<file path="config.mk">
export PLATFORM = ihp-sg13g2
export DESIGN_NAME = digital_clock_core_p
export DESIGN_NICKNAME = d
export VERILOG_FILES = /design/src/rtl/digital_clock_core_p.sv
export SDC_FILE = /design/constraint.sdc
export NUM_CORES = 1
export LEC_CHECK = 0
export BUFFER_PORTS_ARGS = -buffer_cell sg13g2_buf_1
export CORE_MARGIN = 18
export CORE_UTILIZATION = 65
export CTS_BUF_LIST = sg13g2_buf_16
export CTS_CLUSTER_SIZE = 5
export DETAILED_ROUTE_END_ITERATION = 10
export PLACE_DENSITY = 0.94
export SETUP_SLACK_MARGIN = 0.2
export SLEW_MARGIN = 20
export SYNTH_ARGS = -nofsm -noshare
export SYNTH_HDL_FRONTEND = slang
export SYNTH_SLANG_ARGS = --single-unit
</file>
<file path="constraint.sdc">
create_clock -name clk_i -period 2.5 [get_ports clk_i]
set_input_delay 0.25 -clock clk_i [delete_from_list [all_inputs] [get_ports clk_i]]
set_output_delay 0.25 -clock clk_i [all_outputs]
set_load 0.01 [all_outputs]
</file>
<file path="src/rtl/digital_clock_core_p.sv">
// digital_clock_core_p: real-time clock, stopwatch and alarm with button decode and display drive
module digital_clock_core_p #(
  parameter int TICK_DIV  = 50_000_000,
  parameter int FLASH_DIV = 25_000_000,
  parameter int FIELD_W   = 7,
  parameter int HOURS_24  = 1,
  parameter int RING_SECS = 60
) (
  input  logic                   clk_i,
  input  logic                   rst_ni,
  input  logic                   mode_i,
  input  logic                   set_i,
  input  logic                   op1_i,
  input  logic                   op2_i,
  output logic [1:0]             display_mode_o,
  output logic [2:0]             flash_o,
  output logic [3*FIELD_W-1:0]   out_time_o,
  output logic                   alarm_ring_o
);
  localparam int PW = $clog2(TICK_DIV);
  localparam int FW = $clog2(FLASH_DIV) + 1;
  localparam int RW = $clog2(RING_SECS) + 1;
  localparam logic [6:0] H_LO  = HOURS_24 != 0 ? 7'd0 : 7'd1;
  localparam logic [6:0] H_HI  = HOURS_24 != 0 ? 7'd23 : 7'd12;
  localparam logic [6:0] H_RST = HOURS_24 != 0 ? 7'd0 : 7'd12;

  typedef enum logic [1:0] {RUN, SET_HH, SET_MM, SET_SS} state_e;

  function automatic logic [6:0] step(input logic [6:0] v, input logic [6:0] lo,
                                      input logic [6:0] hi, input logic up);
    return up ? (v == hi ? lo : v + 7'd1) : (v == lo ? hi : v - 7'd1);
  endfunction

  state_e               state_q, state_d;
  logic [3:0]           prev_q, ev;
  logic [1:0]           mode_q, mode_d;
  logic [PW-1:0]        pre_q, pre_d;
  logic [FW-1:0]        fcnt_q, fcnt_d;
  logic [RW-1:0]        rcnt_q, rcnt_d;
  logic                 phase_q, phase_d, tick_q, tick_d;
  logic                 al_en_q, al_en_d, sw_run_q, sw_run_d, ring_q, ring_d;
  logic [6:0]           ch_q, cm_q, cs_q, ch_d, cm_d, cs_d;
  logic [6:0]           ah_q, am_q, as_q, ah_d, am_d, as_d;
  logic [6:0]           wh_q, wm_q, ws_q, wh_d, wm_d, ws_d;
  logic [2:0]           flash_q, flash_d;
  logic [3*FIELD_W-1:0] out_q, out_d;
  logic                 csel, tick, dismiss, op2_ev, flash_wrap, up;

  assign display_mode_o = mode_q;
  assign flash_o        = flash_q;
  assign out_time_o     = out_q;
  assign alarm_ring_o   = ring_q;

  // button decode, mode/set sequencing, timekeeping and alarm next-state
  always_comb begin
    ev         = {mode_i, set_i, op1_i, op2_i} & ~prev_q;
    dismiss    = ring_q & ev[0];
    op2_ev     = ev[0] & ~ring_q;
    up         = ev[1];
    csel       = (state_q != RUN) && (mode_q == 2'd0);
    tick       = !csel && (pre_q == PW'(TICK_DIV - 1));
    flash_wrap = fcnt_q == FW'(FLASH_DIV - 1);
    pre_d      = (csel || tick) ? '0 : pre_q + 1'b1;
    fcnt_d     = flash_wrap ? '0 : fcnt_q + 1'b1;
    phase_d    = phase_q ^ flash_wrap;
    tick_d     = tick;
    state_d    = state_q;
    mode_d     = mode_q;
    al_en_d    = al_en_q;
    sw_run_d   = sw_run_q;
    ring_d     = ring_q;
    rcnt_d     = rcnt_q;
    {ch_d, cm_d, cs_d} = {ch_q, cm_q, cs_q};
    {ah_d, am_d, as_d} = {ah_q, am_q, as_q};
    {wh_d, wm_d, ws_d} = {wh_q, wm_q, ws_q};
    if (state_q == RUN) begin
      if (ev[2] && mode_q != 2'd1) state_d = SET_HH;
      else if (ev[3]) mode_d = mode_q == 2'd2 ? 2'd0 : mode_q + 2'd1;
      if (ev[1] && mode_q == 2'd2) al_en_d = ~al_en_q;
      if (ev[1] && mode_q == 2'd1) sw_run_d = ~sw_run_q;
      if (op2_ev && !ev[1] && mode_q == 2'd1 && !sw_run_q) {wh_d, wm_d, ws_d} = '0;
    end else begin
      if (ev[2]) state_d = state_q == SET_HH ? SET_MM : state_q == SET_MM ? SET_SS : RUN;
      if (ev[1] ^ op2_ev) begin
        if (mode_q == 2'd0) begin
          if (state_q == SET_HH) ch_d = step(ch_q, H_LO, H_HI, up);
          if (state_q == SET_MM) cm_d = step(cm_q, 7'd0, 7'd59, up);
          if (state_q == SET_SS) cs_d = step(cs_q, 7'd0, 7'd59, up);
        end else begin
          if (state_q == SET_HH) ah_d = step(ah_q, H_LO, H_HI, up);
          if (state_q == SET_MM) am_d = step(am_q, 7'd0, 7'd59, up);
          if (state_q == SET_SS) as_d = step(as_q, 7'd0, 7'd59, up);
        end
      end
    end
    if (tick) begin
      cs_d = step(cs_q, 7'd0, 7'd59, 1'b1);
      if (cs_q == 7'd59) cm_d = step(cm_q, 7'd0, 7'd59, 1'b1);
      if (cs_q == 7'd59 && cm_q == 7'd59) ch_d = step(ch_q, H_LO, H_HI, 1'b1);
    end
    if (tick && sw_run_q) begin
      ws_d = step(ws_q, 7'd0, 7'd59, 1'b1);
      if (ws_q == 7'd59) wm_d = step(wm_q, 7'd0, 7'd59, 1'b1);
      if (ws_q == 7'd59 && wm_q == 7'd59) wh_d = step(wh_q, 7'd0, 7'd99, 1'b1);
    end
    if (tick_q && al_en_q && !csel && ch_q == ah_q && cm_q == am_q && cs_q == as_q) begin
      ring_d = 1'b1;
      rcnt_d = '0;
    end
    if (ring_q && tick) begin
      rcnt_d = rcnt_q + 1'b1;
      if (rcnt_q == RW'(RING_SECS - 1)) ring_d = 1'b0;
    end
    if (dismiss || !al_en_d) ring_d = 1'b0;
    flash_d = {state_d == SET_HH, state_d == SET_MM, state_d == SET_SS} & {3{phase_d}};
    out_d   = mode_d == 2'd1 ? {FIELD_W'(wh_d), FIELD_W'(wm_d), FIELD_W'(ws_d)} :
              mode_d == 2'd2 ? {FIELD_W'(ah_d), FIELD_W'(am_d), FIELD_W'(as_d)} :
                               {FIELD_W'(ch_d), FIELD_W'(cm_d), FIELD_W'(cs_d)};
  end

  // state registers; reset discards any edit in progress
  always_ff @(posedge clk_i or negedge rst_ni) begin
    if (!rst_ni) begin
      state_q  <= RUN;
      prev_q   <= '0;
      mode_q   <= 2'd0;
      pre_q    <= '0;
      fcnt_q   <= '0;
      rcnt_q   <= '0;
      phase_q  <= 1'b0;
      tick_q   <= 1'b0;
      al_en_q  <= 1'b0;
      sw_run_q <= 1'b0;
      ring_q   <= 1'b0;
      {ch_q, cm_q, cs_q} <= {H_RST, 7'd0, 7'd0};
      {ah_q, am_q, as_q} <= {H_RST, 7'd0, 7'd0};
      {wh_q, wm_q, ws_q} <= '0;
      flash_q  <= '0;
      out_q    <= {FIELD_W'(H_RST), {(2*FIELD_W){1'b0}}};
    end else begin
      state_q  <= state_d;
      prev_q   <= {mode_i, set_i, op1_i, op2_i};
      mode_q   <= mode_d;
      pre_q    <= pre_d;
      fcnt_q   <= fcnt_d;
      rcnt_q   <= rcnt_d;
      phase_q  <= phase_d;
      tick_q   <= tick_d;
      al_en_q  <= al_en_d;
      sw_run_q <= sw_run_d;
      ring_q   <= ring_d;
      {ch_q, cm_q, cs_q} <= {ch_d, cm_d, cs_d};
      {ah_q, am_q, as_q} <= {ah_d, am_d, as_d};
      {wh_q, wm_q, ws_q} <= {wh_d, wm_d, ws_d};
      flash_q  <= flash_d;
      out_q    <= out_d;
    end
  end
endmodule

</file>
# After elaboration in Yosys (flattened, before gate mapping)
# Cells that the tools add are included.
totals:
  regBits: 159
  inputBits: 6
  output_inout_bits: 27
classes:
  addsub: 19
  mux: 82
  eq_ne: 26
  reduce_logical: 34
  bitwise_logic: 10
op_table:
  columns: ["operator", "count"]
  rows:
  - ["$mux 7", 63]
  - ["$add 7x1->7 const B", 10]
  - ["$add 26x1->26 const B", 2]
  - ["$mux 26", 2]
  - ["$eq 7x6->1 const B", 7]
  - ["$logic_not 7->1", 6]
  - ["$mux 21", 2]
  - ["$sub 7x1->7 const B", 6]
  - ["$eq 26x25->1 const B", 1]
  - ["$eq 26x26->1 const B", 1]
  - ["$eq 7x7->1", 3]
  - ["$mux 2", 9]
  - ["$logic_and 1x1->1", 17]
  - ["$eq 7x5->1 const B", 2]
  - ["$eq 2x2->1 const B", 6]
  - ["$eq 2x1->1 const B", 4]
  - ["$eq 7x7->1 const B", 1]
  - ["$mux 1", 6]
  - ["$and 4x4->4", 1]
  - ["$logic_not 1->1", 4]
  - ["$logic_not 2->1", 2]
  - ["$not 4->4", 1]
  - ["$reduce_bool 2->1", 2]
  - ["$and 3x3->3", 1]
  - ["other kinds (7)", 12]

# Logic depth before layout (Yosys ltp)
# Gate-level depths: netlist of run 1.
logic_depth:
  depth_word: 11
  depth_mapped: 12
  depth_no_buf: 8

# Least setup slack after synthesis of run 1
# No wires, ideal clock.
synth_timing:
  kind: "register -> register"
  startpoint: "reg fcnt_q[1]"
  endpoint: "reg fcnt_q[21]"
  t_arrival_ns: 1.518
  t_required_ns: 2.380
  path_slack_ns: 0.862
  path_stages_with_launch: 11
  setup_ns: 0.120
  path_cell_list: "dfrbpq_1 and4_1 buf_2 and3_2 nand4_1 nor4_2 and3_1 buf_4 nand4_1 xor2_1 nor2_2"
synth_via:
  elab_chain_cells: 2
  word_cells_on_any_way: 3
  classes_between: "1 x add/sub; 1 x eq/ne; 1 x mux"
synth_lines:
  columns: ["item", "line_no", "rtl"]
  rows:
  - ["start: declaration", "38", "logic [FW-1:0] fcnt_q, fcnt_d;"]
  - ["start signal: assignment", "145", "fcnt_q <= fcnt_d;"]
  - ["$add 26x1->26 / $eq 26x25->1 (equally long branches)", "64, 62", null]
  - ["$mux 26 (*)", "64", "fcnt_d = flash_wrap ? '0 : fcnt_q + 1'b1;"]
  - ["named net fcnt_d[21]", "38", null]
# Mark *: on every way through the listed nets, which the timed path passes. The rest lies on a longest branch.
# A chain may end at the register's enable or synchronous reset.

# Final worst setup path of run 1
layout_timing:
  startpoint: "reg pre_q[0]"
  endpoint: "reg out_q[15] (netlist: out_time_o[15])"
layout_via:
  elab_chain_cells: 5
  word_cells_on_any_way: 7
  classes_between: "1 x eq/ne; 4 x mux; 2 x reduce/logical"
layout_lines:
  columns: ["item", "line_no", "rtl"]
  rows:
  - ["start: declaration", "37", "logic [PW-1:0] pre_q, pre_d;"]
  - ["start signal: assignment", "144", "pre_q <= pre_d;"]
  - ["$eq 26x26->1 (*)", "61", "tick = !csel && (pre_q == PW'(TICK_DIV - 1));"]
  - ["$logic_and 1x1->1 (*)", "61", null]
  - ["$mux 7 / $logic_and 1x1->1 (equally long branches)", "96, 101", null]
  - ["$mux 21 / $mux 7 (equally long branches)", "117, 101", null]
  - ["$mux 21 (*)", "116", "out_d = mode_d == 2'd1 ? {FIELD_W'(wh_d), FIELD_W'(wm_d), FIELD_W'(ws_d)} :"]
  - ["named net out_d[15]", "46", "logic [3*FIELD_W-1:0] out_q, out_d;"]
  - ["end signal: assignment", "139", "out_q <= {FIELD_W'(H_RST), {(2*FIELD_W){1'b0}}};"]
  - ["end signal: assignment", "156", "out_q <= out_d;"]
  - ["end: declaration", "46", null]
# Marks and branches as above.

==> results of run 1 <==
==> sequential cells by signal, indices dropped and copies added (netlist names), 7 cells and up <==
register / flops
wh_q: 7
wm_q: 7
out_time_o: 21
cs_q: 7
ch_q: 7
pre_q: 26
fcnt_q: 26
rcnt_q: 7
cm_q: 7
ah_q: 7
as_q: 7
ws_q: 7
am_q: 7
==> per-layer routing <==
layer	share of wire	vias up	global-route usage
Metal5	0.012	-	0.00404
Metal2	0.48	4026	0.336
Metal4	0.13	39	0.0255
Metal3	0.38	782	0.167
Metal1	-	3918	-
==> through the flow <==
stage / std cells / area [µm²] / setup slack (ns)
after global routing: 1146 / 19000 / 0.299
after floorplan: 1082 / 16800 / 0.862
after CTS: 1144 / 19000 / 0.433
final: 1146 / 19000 / 0.455
after detailed placement: 1094 / 16800 / 0.485
after global placement: 1094 / 16800 / 0.590
==> power breakdown <==
group          switching [mW]  internal, mW  total (mW)
combinational            1.39         0.796        2.18
sequential              0.443          4.22        4.67
clock                    1.06          2.84        3.90
total                    2.89          7.86        10.7
==> worst min-delay path by stage <==
stage,start,to,slack [ns],cells after the start
2_1_floorplan,fcnt_q[3]$_DFF_PN0_,fcnt_q[3]$_DFF_PN0_,0.26,1
3_3_place_gp,fcnt_q[3]$_DFF_PN0_,fcnt_q[3]$_DFF_PN0_,0.27,1
3_5_place_dp,fcnt_q[25]$_DFF_PN0_,fcnt_q[25]$_DFF_PN0_,0.28,1
4_1_cts,mode_i,prev_q[3]$_DFF_PN0_,0.03,1
5_1_grt,op2_i,prev_q[0]$_DFF_PN0_,0.03,1
6_report,op2_i,prev_q[0]$_DFF_PN0_,0.06,1
==> cell families after synthesis <==
family,count (synthesis),synth area share
muxes,13,0.0141
and+or+nand+nor,497,0.269
buffers and inverters,139,0.0608
DFF,159,0.464
xor gates and xnor gates,106,0.0917
AOI/OAI and AO/OA,168,0.100
==> synth_stat cells (21+ instances only) <==
| library cell | number | area (µm²) |
|---|---|---|
| a21oi_1 | 41 | 372 |
| and2_1 | 26 | 236 |
| buf_1 | 67 | 486 |
| dfrbpq_1 | 159 | 7790 |
| inv_1 | 50 | 272 |
| nand2_1 | 95 | 689 |
| nand2b_1 | 36 | 327 |
| nand3_1 | 44 | 399 |
| nand4_1 | 27 | 294 |
| nor2_1 | 116 | 842 |
| nor3_1 | 43 | 390 |
| nor4_1 | 21 | 229 |
| o21ai_1 | 82 | 744 |
| xnor2_1 | 65 | 943 |
| xor2_1 | 41 | 595 |
==> area by class of cell <==
cell class	count	area (µm²)	area share
clock buffer	49	2220	0.117
clock inverter	1	5.44	0.000286
inverter	50	272	0.0143
multi-input combinational	784	7970	0.419
sequential	159	7790	0.409
timing repair buffer	103	773	0.0406
==> metrics.txt, run 1 <==
syn nets=1088; Final Hold Viols=0; Final Util=0.748; register clock-pin slew on the reported worst setup and hold paths=0.02 ns; Chip Width=197 µm; drt drc=0; FMAX=489 MHz; post-CTS setup buffers=0; CP Launch Point=pre_q[0]$_DFF_PN0_; clk sinks=159; worst ir drop on vdd=0.00601 V; status=finished, violations left; most frequent cells in the layout=dfrbpq_1, nor2_1, buf_1; post-route setup TNS=0 ns; Root Buffer=buf_16; Tcrit/Tclk final=0.818; nets@finish=1153; wl on Metal2=17.7 mm; pwr dens=565 nW/µm²; Pre-antenna DRT Iters=5; Final min period=2.05 ns; DR WL Metal4=4.94 mm; Tot GR Track Use=0.127; first-pass GRT wire length=57.0 mm; LEAKAGE=574 nW; clock insertion delay at the later pin of the skew report=0.29 ns; FF-to-FF End=out_time_o[15]$_DFF_PN0_; Final Max Slew Viols=0; setup violators final=0; Crit path depth=9; crit end category=flop; final total power=10.7 mW; Slowest-stage cell, CP=nor4_2; synthesized cell area=16800 µm²; post-synth cell types=37; Synth Instances=1082; unrepaired setup endpoints after global routing=no; TritonCTS buffer count=49; Reg2Reg Depth=9; buffers plus inverters on the worst setup path=1; R2R Setup Slk=0.45 ns; Tightest Pin Transition=0.620 ns; Detail Route Antenna Nets=0; max cap viols=0; DR vias=8765; post-DP HPWL=23.6 mm; final WL=37.1 mm; initial antenna violation count=0; ys flop type=dfrbpq_1; io pins=33; Starting Density=0.659; # hold bufs at CTS=0; vias in the first global route=8177; worst-path cell chain=nand4_1 -> nor2_2 -> nand2b_2 -> buf_1 -> nor4_2 -> or2_1 -> a21oi_2 -> xor2_1 -> a221oi_1; maximum clock path buffer count=3; startpoint types=flop; WL/cell=32.4 µm; WP data arrival=2.20 ns; Clock Skew=0.00647 ns; Worst Hold Class=input port to flop; CP top delay family=simple AND/OR/NAND/NOR gates; Core Region=25500 µm²; Slew headroom=0.753; Critical Path Max Stage Delay=0.29 ns; Area Growth Syn to Fin=13.4%; cts repair resizes=0; sequential fraction of the synthesis area=0.464; DIE AREA=38700 µm²; CP required=2.65 ns; initial DRC count=728; Seq cells post-synth=159; Vias per Instance=7.65; Antenna diodes=0; crit path capture=out_time_o[15]$_DFF_PN0_; yosys warns=1; PortBufs=32; global placement routability congestion=0.500; largest net degree at the start of global routing=17; share of cells above drive strength 1=0.0611; critical path class=flop to flop; Chip Height=197 µm; Tap Count=0; Mean Syn Cell Area=15.5 µm²; CTS tree=built; Crit Reg-Reg Startpoint=pre_q[0]$_DFF_PN0_; CP max FO=7; fillers=918; failing checks=fanout limit; commonest non-fill, non-tap cell in the layout=dfrbpq_1; pins over their fanout limit=1; H-Tree Depth=5; Metal3 wire length=14.1 mm; num rows=42; Remaining Overflow, GRT=0; WHS=0.0565 ns
No activity file was read; power rests on OpenSTA's default activity.
==> run 2, diff against run 1 <==
--- a/config.mk
+++ b/config.mk
@@ -5,13 +5,14 @@
 export SDC_FILE = /design/constraint.sdc
 export NUM_CORES = 1
 export LEC_CHECK = 0
+export ABC_AREA = 1
 export BUFFER_PORTS_ARGS = -buffer_cell sg13g2_buf_1
 export CORE_MARGIN = 18
-export CORE_UTILIZATION = 65
+export CORE_UTILIZATION = 62
 export CTS_BUF_LIST = sg13g2_buf_16
 export CTS_CLUSTER_SIZE = 5
 export DETAILED_ROUTE_END_ITERATION = 10
-export PLACE_DENSITY = 0.94
+export PLACE_DENSITY = 0.91
 export SETUP_SLACK_MARGIN = 0.2
 export SLEW_MARGIN = 20
 export SYNTH_ARGS = -nofsm -noshare
==> constraint.sdc (replaced) <==
create_clock -name clk_i -period 2 [get_ports clk_i]
set_input_delay 0.2 -clock clk_i [delete_from_list [all_inputs] [get_ports clk_i]]
set_output_delay 0.2 -clock clk_i [all_outputs]
set_load 0.01 [all_outputs]
==> run 2 against run 1 <==
The flow still finishes with violations (fanout limit); highest routed layer unchanged; setup slack got worse by 0.39 ns; via count increased by 5.8%; flip-flop and latch count unchanged; critical endpoint is now out_time_o[17]$_DFF_PN0_; worst hold slack got worse by 0.029 ns; combinational power increased by 24%; global-route usage decreased by 0.78 points.
==> metrics.txt, run 2 <==
syn nets=1146 (was 1088); Synth top area share=0.488 (was 0.464); R2R Setup Slk=0.06 ns (was 0.45 ns); fillers=910 (was 918); Chip Width=197 µm (about the same); Chip Height=197 µm (about the same); commonest non-fill, non-tap cell in the layout=inv_1 (was dfrbpq_1); Pre-antenna DRT Iters=5 (unchanged); setup violators final=0 (unchanged); Worst Hold Class=input port to flop (unchanged); Vias per Instance=6.92 (was 7.65); DIE AREA=38600 µm² (was 38700 µm²); post-synth cell types=27 (was 37); failing checks=fanout limit (unchanged); maximum clock path buffer count=3 (unchanged); final total power=13.2 mW (was 10.7 mW); vias in the first global route=8338 (was 8177); DR vias=9270 (was 8765); Synth Instances=1140 (was 1082); Final Max Slew Viols=0 (unchanged); drt drc=0 (unchanged); ys flop type=dfrbpq_1 (unchanged); pins over their fanout limit=1 (unchanged); first-pass GRT wire length=54.3 mm (was 57.0 mm); io pins=33 (unchanged); H-Tree Depth=5 (unchanged); CP Launch Point=cs_q[1]$_DFF_PN0_ (was pre_q[0]$_DFF_PN0_); Tap Count=0 (unchanged); Tightest Pin Transition=0.293 ns (was 0.620 ns); Detail Route Antenna Nets=0 (unchanged); Core Region=25400 µm² (was 25500 µm²); TritonCTS buffer count=49 (unchanged); clock insertion delay at the later pin of the skew report=0.29 ns (about the same); status=finished, violations left (unchanged); WL/cell=28.5 µm (was 32.4 µm); Root Buffer=buf_16 (unchanged); nets@finish=1346 (was 1153); startpoint types=flop (unchanged); sequential fraction of the synthesis area=0.488 (was 0.464); Mean Syn Cell Area=14.0 µm² (was 15.5 µm²); critical path class=flop to flop (unchanged); synth top area cells=dfrbpq_1, nand2_1, nor2_1 (was dfrbpq_1, xnor2_1, nor2_1); initial DRC count=1092 (was 728); yosys warns=1 (unchanged); FMAX=516 MHz (was 489 MHz); FF-to-FF End=out_time_o[17]$_DFF_PN0_ (was out_time_o[15]$_DFF_PN0_); crit end category=flop (unchanged); Slew headroom=0.883 (was 0.753); largest net degree at the start of global routing=17 (unchanged); Tcrit/Tclk final=0.969 (was 0.818); post-route setup TNS=0 ns (unchanged); post-DP HPWL=22.9 mm (was 23.6 mm); Remaining Overflow, GRT=0 (unchanged); Synth top cells by count=inv_1, nand2_1, nor2_1 (was dfrbpq_1, nor2_1, nand2_1); LEAKAGE=528 nW (was 574 nW); synthesized cell area=16000 µm² (was 16800 µm²); global placement routability congestion=0.518 (was 0.500); WP data arrival=2.08 ns (was 2.20 ns); pwr dens=670 nW/µm² (was 565 nW/µm²); Clock Skew=0.0131 ns (was 0.00647 ns); CTS tree=built (unchanged); dominant cell type by area after synthesis=dfrbpq_1 (unchanged); most frequent cell after synthesis=inv_1 (was dfrbpq_1); worst ir drop on vdd=0.0265 V (was 0.00601 V); PortBufs=32 (unchanged); CP required=2.14 ns (was 2.65 ns); Final Hold Viols=0 (unchanged); initial antenna violation count=0 (unchanged); Tot GR Track Use=0.120 (was 0.127); CP max FO=5 (was 7); most frequent cells in the layout=inv_1, nand2_1, dfrbpq_1 (was dfrbpq_1, nor2_1, buf_1); max cap viols=0 (unchanged); Area Growth Syn to Fin=23.5% (was 13.4%); crit path capture=out_time_o[17]$_DFF_PN0_ (was out_time_o[15]$_DFF_PN0_); Seq cells post-synth=159 (unchanged); share of cells above drive strength 1=0.135 (was 0.0611); Starting Density=0.630 (was 0.659); register clock-pin slew on the reported worst setup and hold paths=0.02 ns (about the same); num rows=42 (unchanged); unrepaired setup endpoints after global routing=yes (was no); Antenna diodes=0 (unchanged); Final min period=1.94 ns (was 2.05 ns); Reg2Reg Depth=12 (was 9); clk sinks=159 (unchanged); Crit Reg-Reg Startpoint=cs_q[1]$_DFF_PN0_ (was pre_q[0]$_DFF_PN0_); final WL=38.1 mm (was 37.1 mm)
run 2: cell types whose count changed in the layout (fill, tap and decap cells not counted), sizes merged, moves of 21 or more:
cell,change
xor2,-31
nor2,+46
o21ai,-25
nand3,+21
inv,+133
xnor2,-21
buf,+73
nand2b,-26
nor3,+22
and2,-22
nand2,+91
run 2: final cells by class:
| class | instances | area (µm²) | share of cell area |
|---|---|---|---|
| clock buffers | 49 | 2220 | 0.113 |
| multi-input cells | 770 | 7310 | 0.370 |
| flip-flops and latches | 159 | 7800 | 0.395 |
| inverters | 183 | 1020 | 0.0515 |
| repair buffers | 177 | 1370 | 0.0696 |
| clock inverters | 1 | 5.44 | 0.000276 |
run 2: kinds of logic after synthesis:
family,synth area share
buf+inv,0.0754
flops,0.488
simple gates,0.304
compound gates,0.0840
xor+xnor,0.0491
run 2: how the worst min path moves through the flow:
stage                          end                from  cells past startpoint  slack (ns)
2_1_floorplan  prev_q[0]$_DFF_PN0_               op2_i                      0        0.23
3_3_place_gp    pre_q[0]$_DFF_PN0_  pre_q[0]$_DFF_PN0_                      1        0.26
3_5_place_dp    pre_q[0]$_DFF_PN0_  pre_q[0]$_DFF_PN0_                      1        0.26
4_1_cts        prev_q[2]$_DFF_PN0_               set_i                      1       0.003
5_1_grt        prev_q[2]$_DFF_PN0_               set_i                      1       0.003
6_report       prev_q[0]$_DFF_PN0_               op2_i                      1        0.03
run 2: report_power, final:
group | switching (mW) | internal (mW) | total [mW]
logic | 1.82 | 0.891 | 2.71
clock network | 1.29 | 3.55 | 4.84
registers | 0.430 | 5.24 | 5.67
run 2: routing by layer:
metal,vias up,part of all wire,routed length (µm),global-route usage
Metal5,-,0.0052,200,0.00108
Metal2,4239,0.49,18800,0.316
Metal4,24,0.13,4830,0.0149
Metal1,4242,-,-,-
Metal3,765,0.37,14300,0.166
run 2: repair_timing:
item	4_1_cts	5_1_grt
pin swaps	8	38
cloned	0	0
gates resized for setup	11	94
setup buffers	30	45
endpoints found under the hold margin	1	0
setup endpoints to repair	36	54
hold buffers	1	0
run 2: critical path, cell delays in order, from the launching register on:
cell and delay (ns):
dfrbpq_1 0.26, nand2_1 0.19, inv_1 0.11, nand4_1 0.22
inv_1 0.19, nand3_1 0.20, o21ai_1 0.10, buf_2 0.14
buf_1 0.08, nand2_1 0.06, nand3_1 0.05, nor2_1 0.05
nor3_1 0.12
run 2: stage by stage:
stage / hold slack, ns / cells / setup WS (ns) / util / instance area, µm²
finish: 0.0272 / 1339 / 0.0617 / 0.777 / 19700
global route: 0.00345 / 1339 / -0.0546 / 0.777 / 19700
CTS: 0.00262 / 1294 / 0.179 / 0.749 / 19000
detailed placement: 0.260 / 1213 / 0.115 / 0.651 / 16500
global placement: 0.256 / 1213 / 0.192 / 0.651 / 16500
floorplan: 0.232 / 1140 / 0.233 / - / 16000
==> run 3, diff against run 2 <==
--- a/config.mk
+++ b/config.mk
@@ -6,13 +6,13 @@
 export NUM_CORES = 1
 export LEC_CHECK = 0
 export ABC_AREA = 1
-export BUFFER_PORTS_ARGS = -buffer_cell sg13g2_buf_1
 export CORE_MARGIN = 18
-export CORE_UTILIZATION = 62
+export CORE_UTILIZATION = 63
 export CTS_BUF_LIST = sg13g2_buf_16
 export CTS_CLUSTER_SIZE = 5
 export DETAILED_ROUTE_END_ITERATION = 10
-export PLACE_DENSITY = 0.91
+export DONT_BUFFER_PORTS = 1
+export PLACE_DENSITY = 0.9
 export SETUP_SLACK_MARGIN = 0.2
 export SLEW_MARGIN = 20
 export SYNTH_ARGS = -nofsm -noshare
==> run 3 against run 2 <==
The flow still finishes with violations (fanout limit); sequential power increased by 0.7%; clock power hardly changed; flip-flop and latch count unchanged; largest power group unchanged.
==> metrics.txt, run 3 (synthesized netlist as in run 2, its figures left out) <==
Starting Density=0.649 (was 0.630); PortBufs=0 (was 32); maximum clock path buffer count=3 (unchanged); initial DRC count=940 (was 1092); Slew headroom=0.867 (was 0.883); post-DP HPWL=21.4 mm (was 22.9 mm); DR vias=8641 (was 9270); pins over their fanout limit=1 (unchanged); WP data arrival=2.06 ns (was 2.08 ns); Final Hold Viols=0 (unchanged); clk sinks=159 (unchanged); failing checks=fanout limit (unchanged); Clock Skew=0.00705 ns (was 0.0131 ns); Net Sw Frac=0.256 (was 0.268); Setup WS post-layout=0.106 ns (was 0.0617 ns); share of cells above drive strength 1=0.145 (was 0.135); clock insertion delay at the later pin of the skew report=0.29 ns (about the same); H-Tree Depth=5 (unchanged); Detail Route Antenna Nets=0 (unchanged); worst ir drop on vdd=0.0197 V (was 0.0265 V); Vias per Instance=6.79 (was 6.92); DR WL Metal4=3.73 mm (was 4.83 mm); cell-internal power=9.64 mW (was 9.68 mW); unrepaired setup endpoints after global routing=yes (unchanged); commonest non-fill, non-tap cell in the layout=inv_1 (unchanged); status=finished, violations left (unchanged); Pre-antenna DRT Iters=5 (unchanged); Metal3 wire length=13.3 mm (was 14.3 mm); fillers=873 (was 910); Tot GR Track Use=0.112 (was 0.120); Net Sw Power=3.33 mW (was 3.54 mW); Core Region=24600 µm² (was 25400 µm²); nets@finish=1280 (was 1346); Final Max Slew Viols=0 (unchanged); Antenna diodes=0 (unchanged); Tightest Pin Transition=0.333 ns (was 0.293 ns); Area Growth Syn to Fin=20.6% (was 23.5%); setup violators final=0 (unchanged); Chip Width=195 µm (was 197 µm); final total power=13.0 mW (was 13.2 mW); uppermost routed layer=Metal5 (unchanged); Final min period=1.89 ns (was 1.94 ns); drt drc=0 (unchanged); FMAX=528 MHz (was 516 MHz); pwr dens=673 nW/µm² (was 670 nW/µm²); CTS tree=built (unchanged); io pins=33 (unchanged); Tcrit/Tclk final=0.947 (was 0.969); Flop pwr share=0.440 (was 0.429); initial antenna violation count=0 (unchanged); largest net degree at the start of global routing=160 (was 17); max cap viols=0 (unchanged); Comb power frac=0.188 (was 0.205); LEAKAGE=505 nW (was 528 nW); TritonCTS buffer count=49 (unchanged); Root Buffer=buf_16 (unchanged); most frequent cells in the layout=inv_1, nand2_1, dfrbpq_1 (unchanged); first-pass GRT wire length=50.7 mm (was 54.3 mm); Tap Count=0 (unchanged); final WL=34.3 mm (was 38.1 mm); register clock-pin slew on the reported worst setup and hold paths=0.02 ns (about the same); global placement routability congestion=0.507 (was 0.518); CP max FO=4 (was 5); power share of the clock group=0.372 (was 0.366); startpoint types=flop (unchanged); DIE AREA=38100 µm² (was 38600 µm²); wl on Metal2=17.2 mm (was 18.8 mm); CP required=2.17 ns (was 2.14 ns); critical path class=flop to flop (unchanged); Chip Height=195 µm (was 197 µm); num rows=41 (was 42); pre-CTS setup slack=0.0546 ns (was 0.115 ns); vias in the first global route=7942 (was 8338); Remaining Overflow, GRT=0 (unchanged); Worst Hold Class=input port to async pin (was input port to flop); WL/cell=26.9 µm (was 28.5 µm); crit end category=flop (unchanged)
run 3: cell types whose count changed in the layout (fill, tap and decap cells not counted), sizes merged:
cell / previous run / this run
dlygate4sd3: 1 / 4
buf: 225 / 156
run 3: routing by layer:
| layer | track usage | vias up |
|---|---|---|
| Metal5 | 0 | - |
| Metal4 | 0.0140 | 20 |
| Metal3 | 0.159 | 574 |
| Metal2 | 0.292 | 3948 |
| Metal1 | - | 4099 |
run 3: worst max-delay path, cell delays in order, from the launching register on:
cell	delay (ns)
dfrbpq_2	0.19
nand2_2	0.06
nor2b_2	0.08
nand2_2	0.07
nor2b_2	0.09
nand3_1	0.16
nor2_2	0.10
nand3_1	0.12
nor3_2	0.12
nand3_1	0.16
buf_2	0.13
nor3_2	0.17
nand2_2	0.12
nor2_2	0.09
nor2_2	0.05
nor3_2	0.08
run 3: repair_timing:
| item | 4_1_cts | 5_1_grt |
|---|---|---|
| resized for setup | 10 | 100 |
| endpoints found under the hold margin | 4 | 0 |
| hold buffers | 4 | 0 |
| setup buffers | 10 | 58 |
| endpoints found under the setup margin | 34 | 68 |
| pin swaps | 5 | 51 |
run 3: power groups by stage:
stage	Combinational (mW)	Clock, mW	Sequential, mW
final	2.44	4.82	5.71
after global routing	2.69	4.97	5.77
after CTS	2.22	4.82	5.70
after detailed placement	2.14	0	5.71
after global placement	2.06	0	5.71
after floorplan	1.64	0	5.52
run 3: layout make-up:
cell class,count,area (µm²),share of cell area
timing repair buffer,111,931,0.0483
multi-input combinational,770,7280,0.378
clock inverter,1,5.44,0.000282
inverter,183,1030,0.0535
clock buffer,49,2220,0.115
sequential,159,7800,0.405
run 3: final timing paths:
check | startpoint | to | slack (ns) | cells past startpoint
max in group asynchronous | rst_ni | wm_q[6]$_DFF_PN0_ | 1.74 | 0
setup reg to reg | fcnt_q[1]$_DFF_PN0_ | fcnt_q[20]$_DFF_PN0_ | 0.11 | 15
hold / removal | rst_ni | ws_q[0]$_DFF_PN0_ | 0.03 | 0
min in group clk_i | op2_i | alarm_ring_o$_DFF_PN0_ | 0.11 | 3
setup / recovery | fcnt_q[1]$_DFF_PN0_ | fcnt_q[20]$_DFF_PN0_ | 0.11 | 15
hold reg to reg | fcnt_q[2]$_DFF_PN0_ | fcnt_q[2]$_DFF_PN0_ | 0.28 | 1
run 3: metrics by stage:
step | util | std cells | instance area [µm²] | hold slack, ns | setup TNS [ns]
2_1_floorplan | - | 1140 | 16000 | 0.232 | 0
4_1_cts | 0.750 | 1215 | 18500 | 0.0827 | 0
3_3_place_gp | 0.652 | 1151 | 16100 | 0.233 | 0
5_1_grt | 0.783 | 1273 | 19300 | 0.0905 | -0.0562
3_5_place_dp | 0.652 | 1151 | 16100 | 0.233 | 0
6_report | 0.783 | 1273 | 19300 | 0.0320 | 0
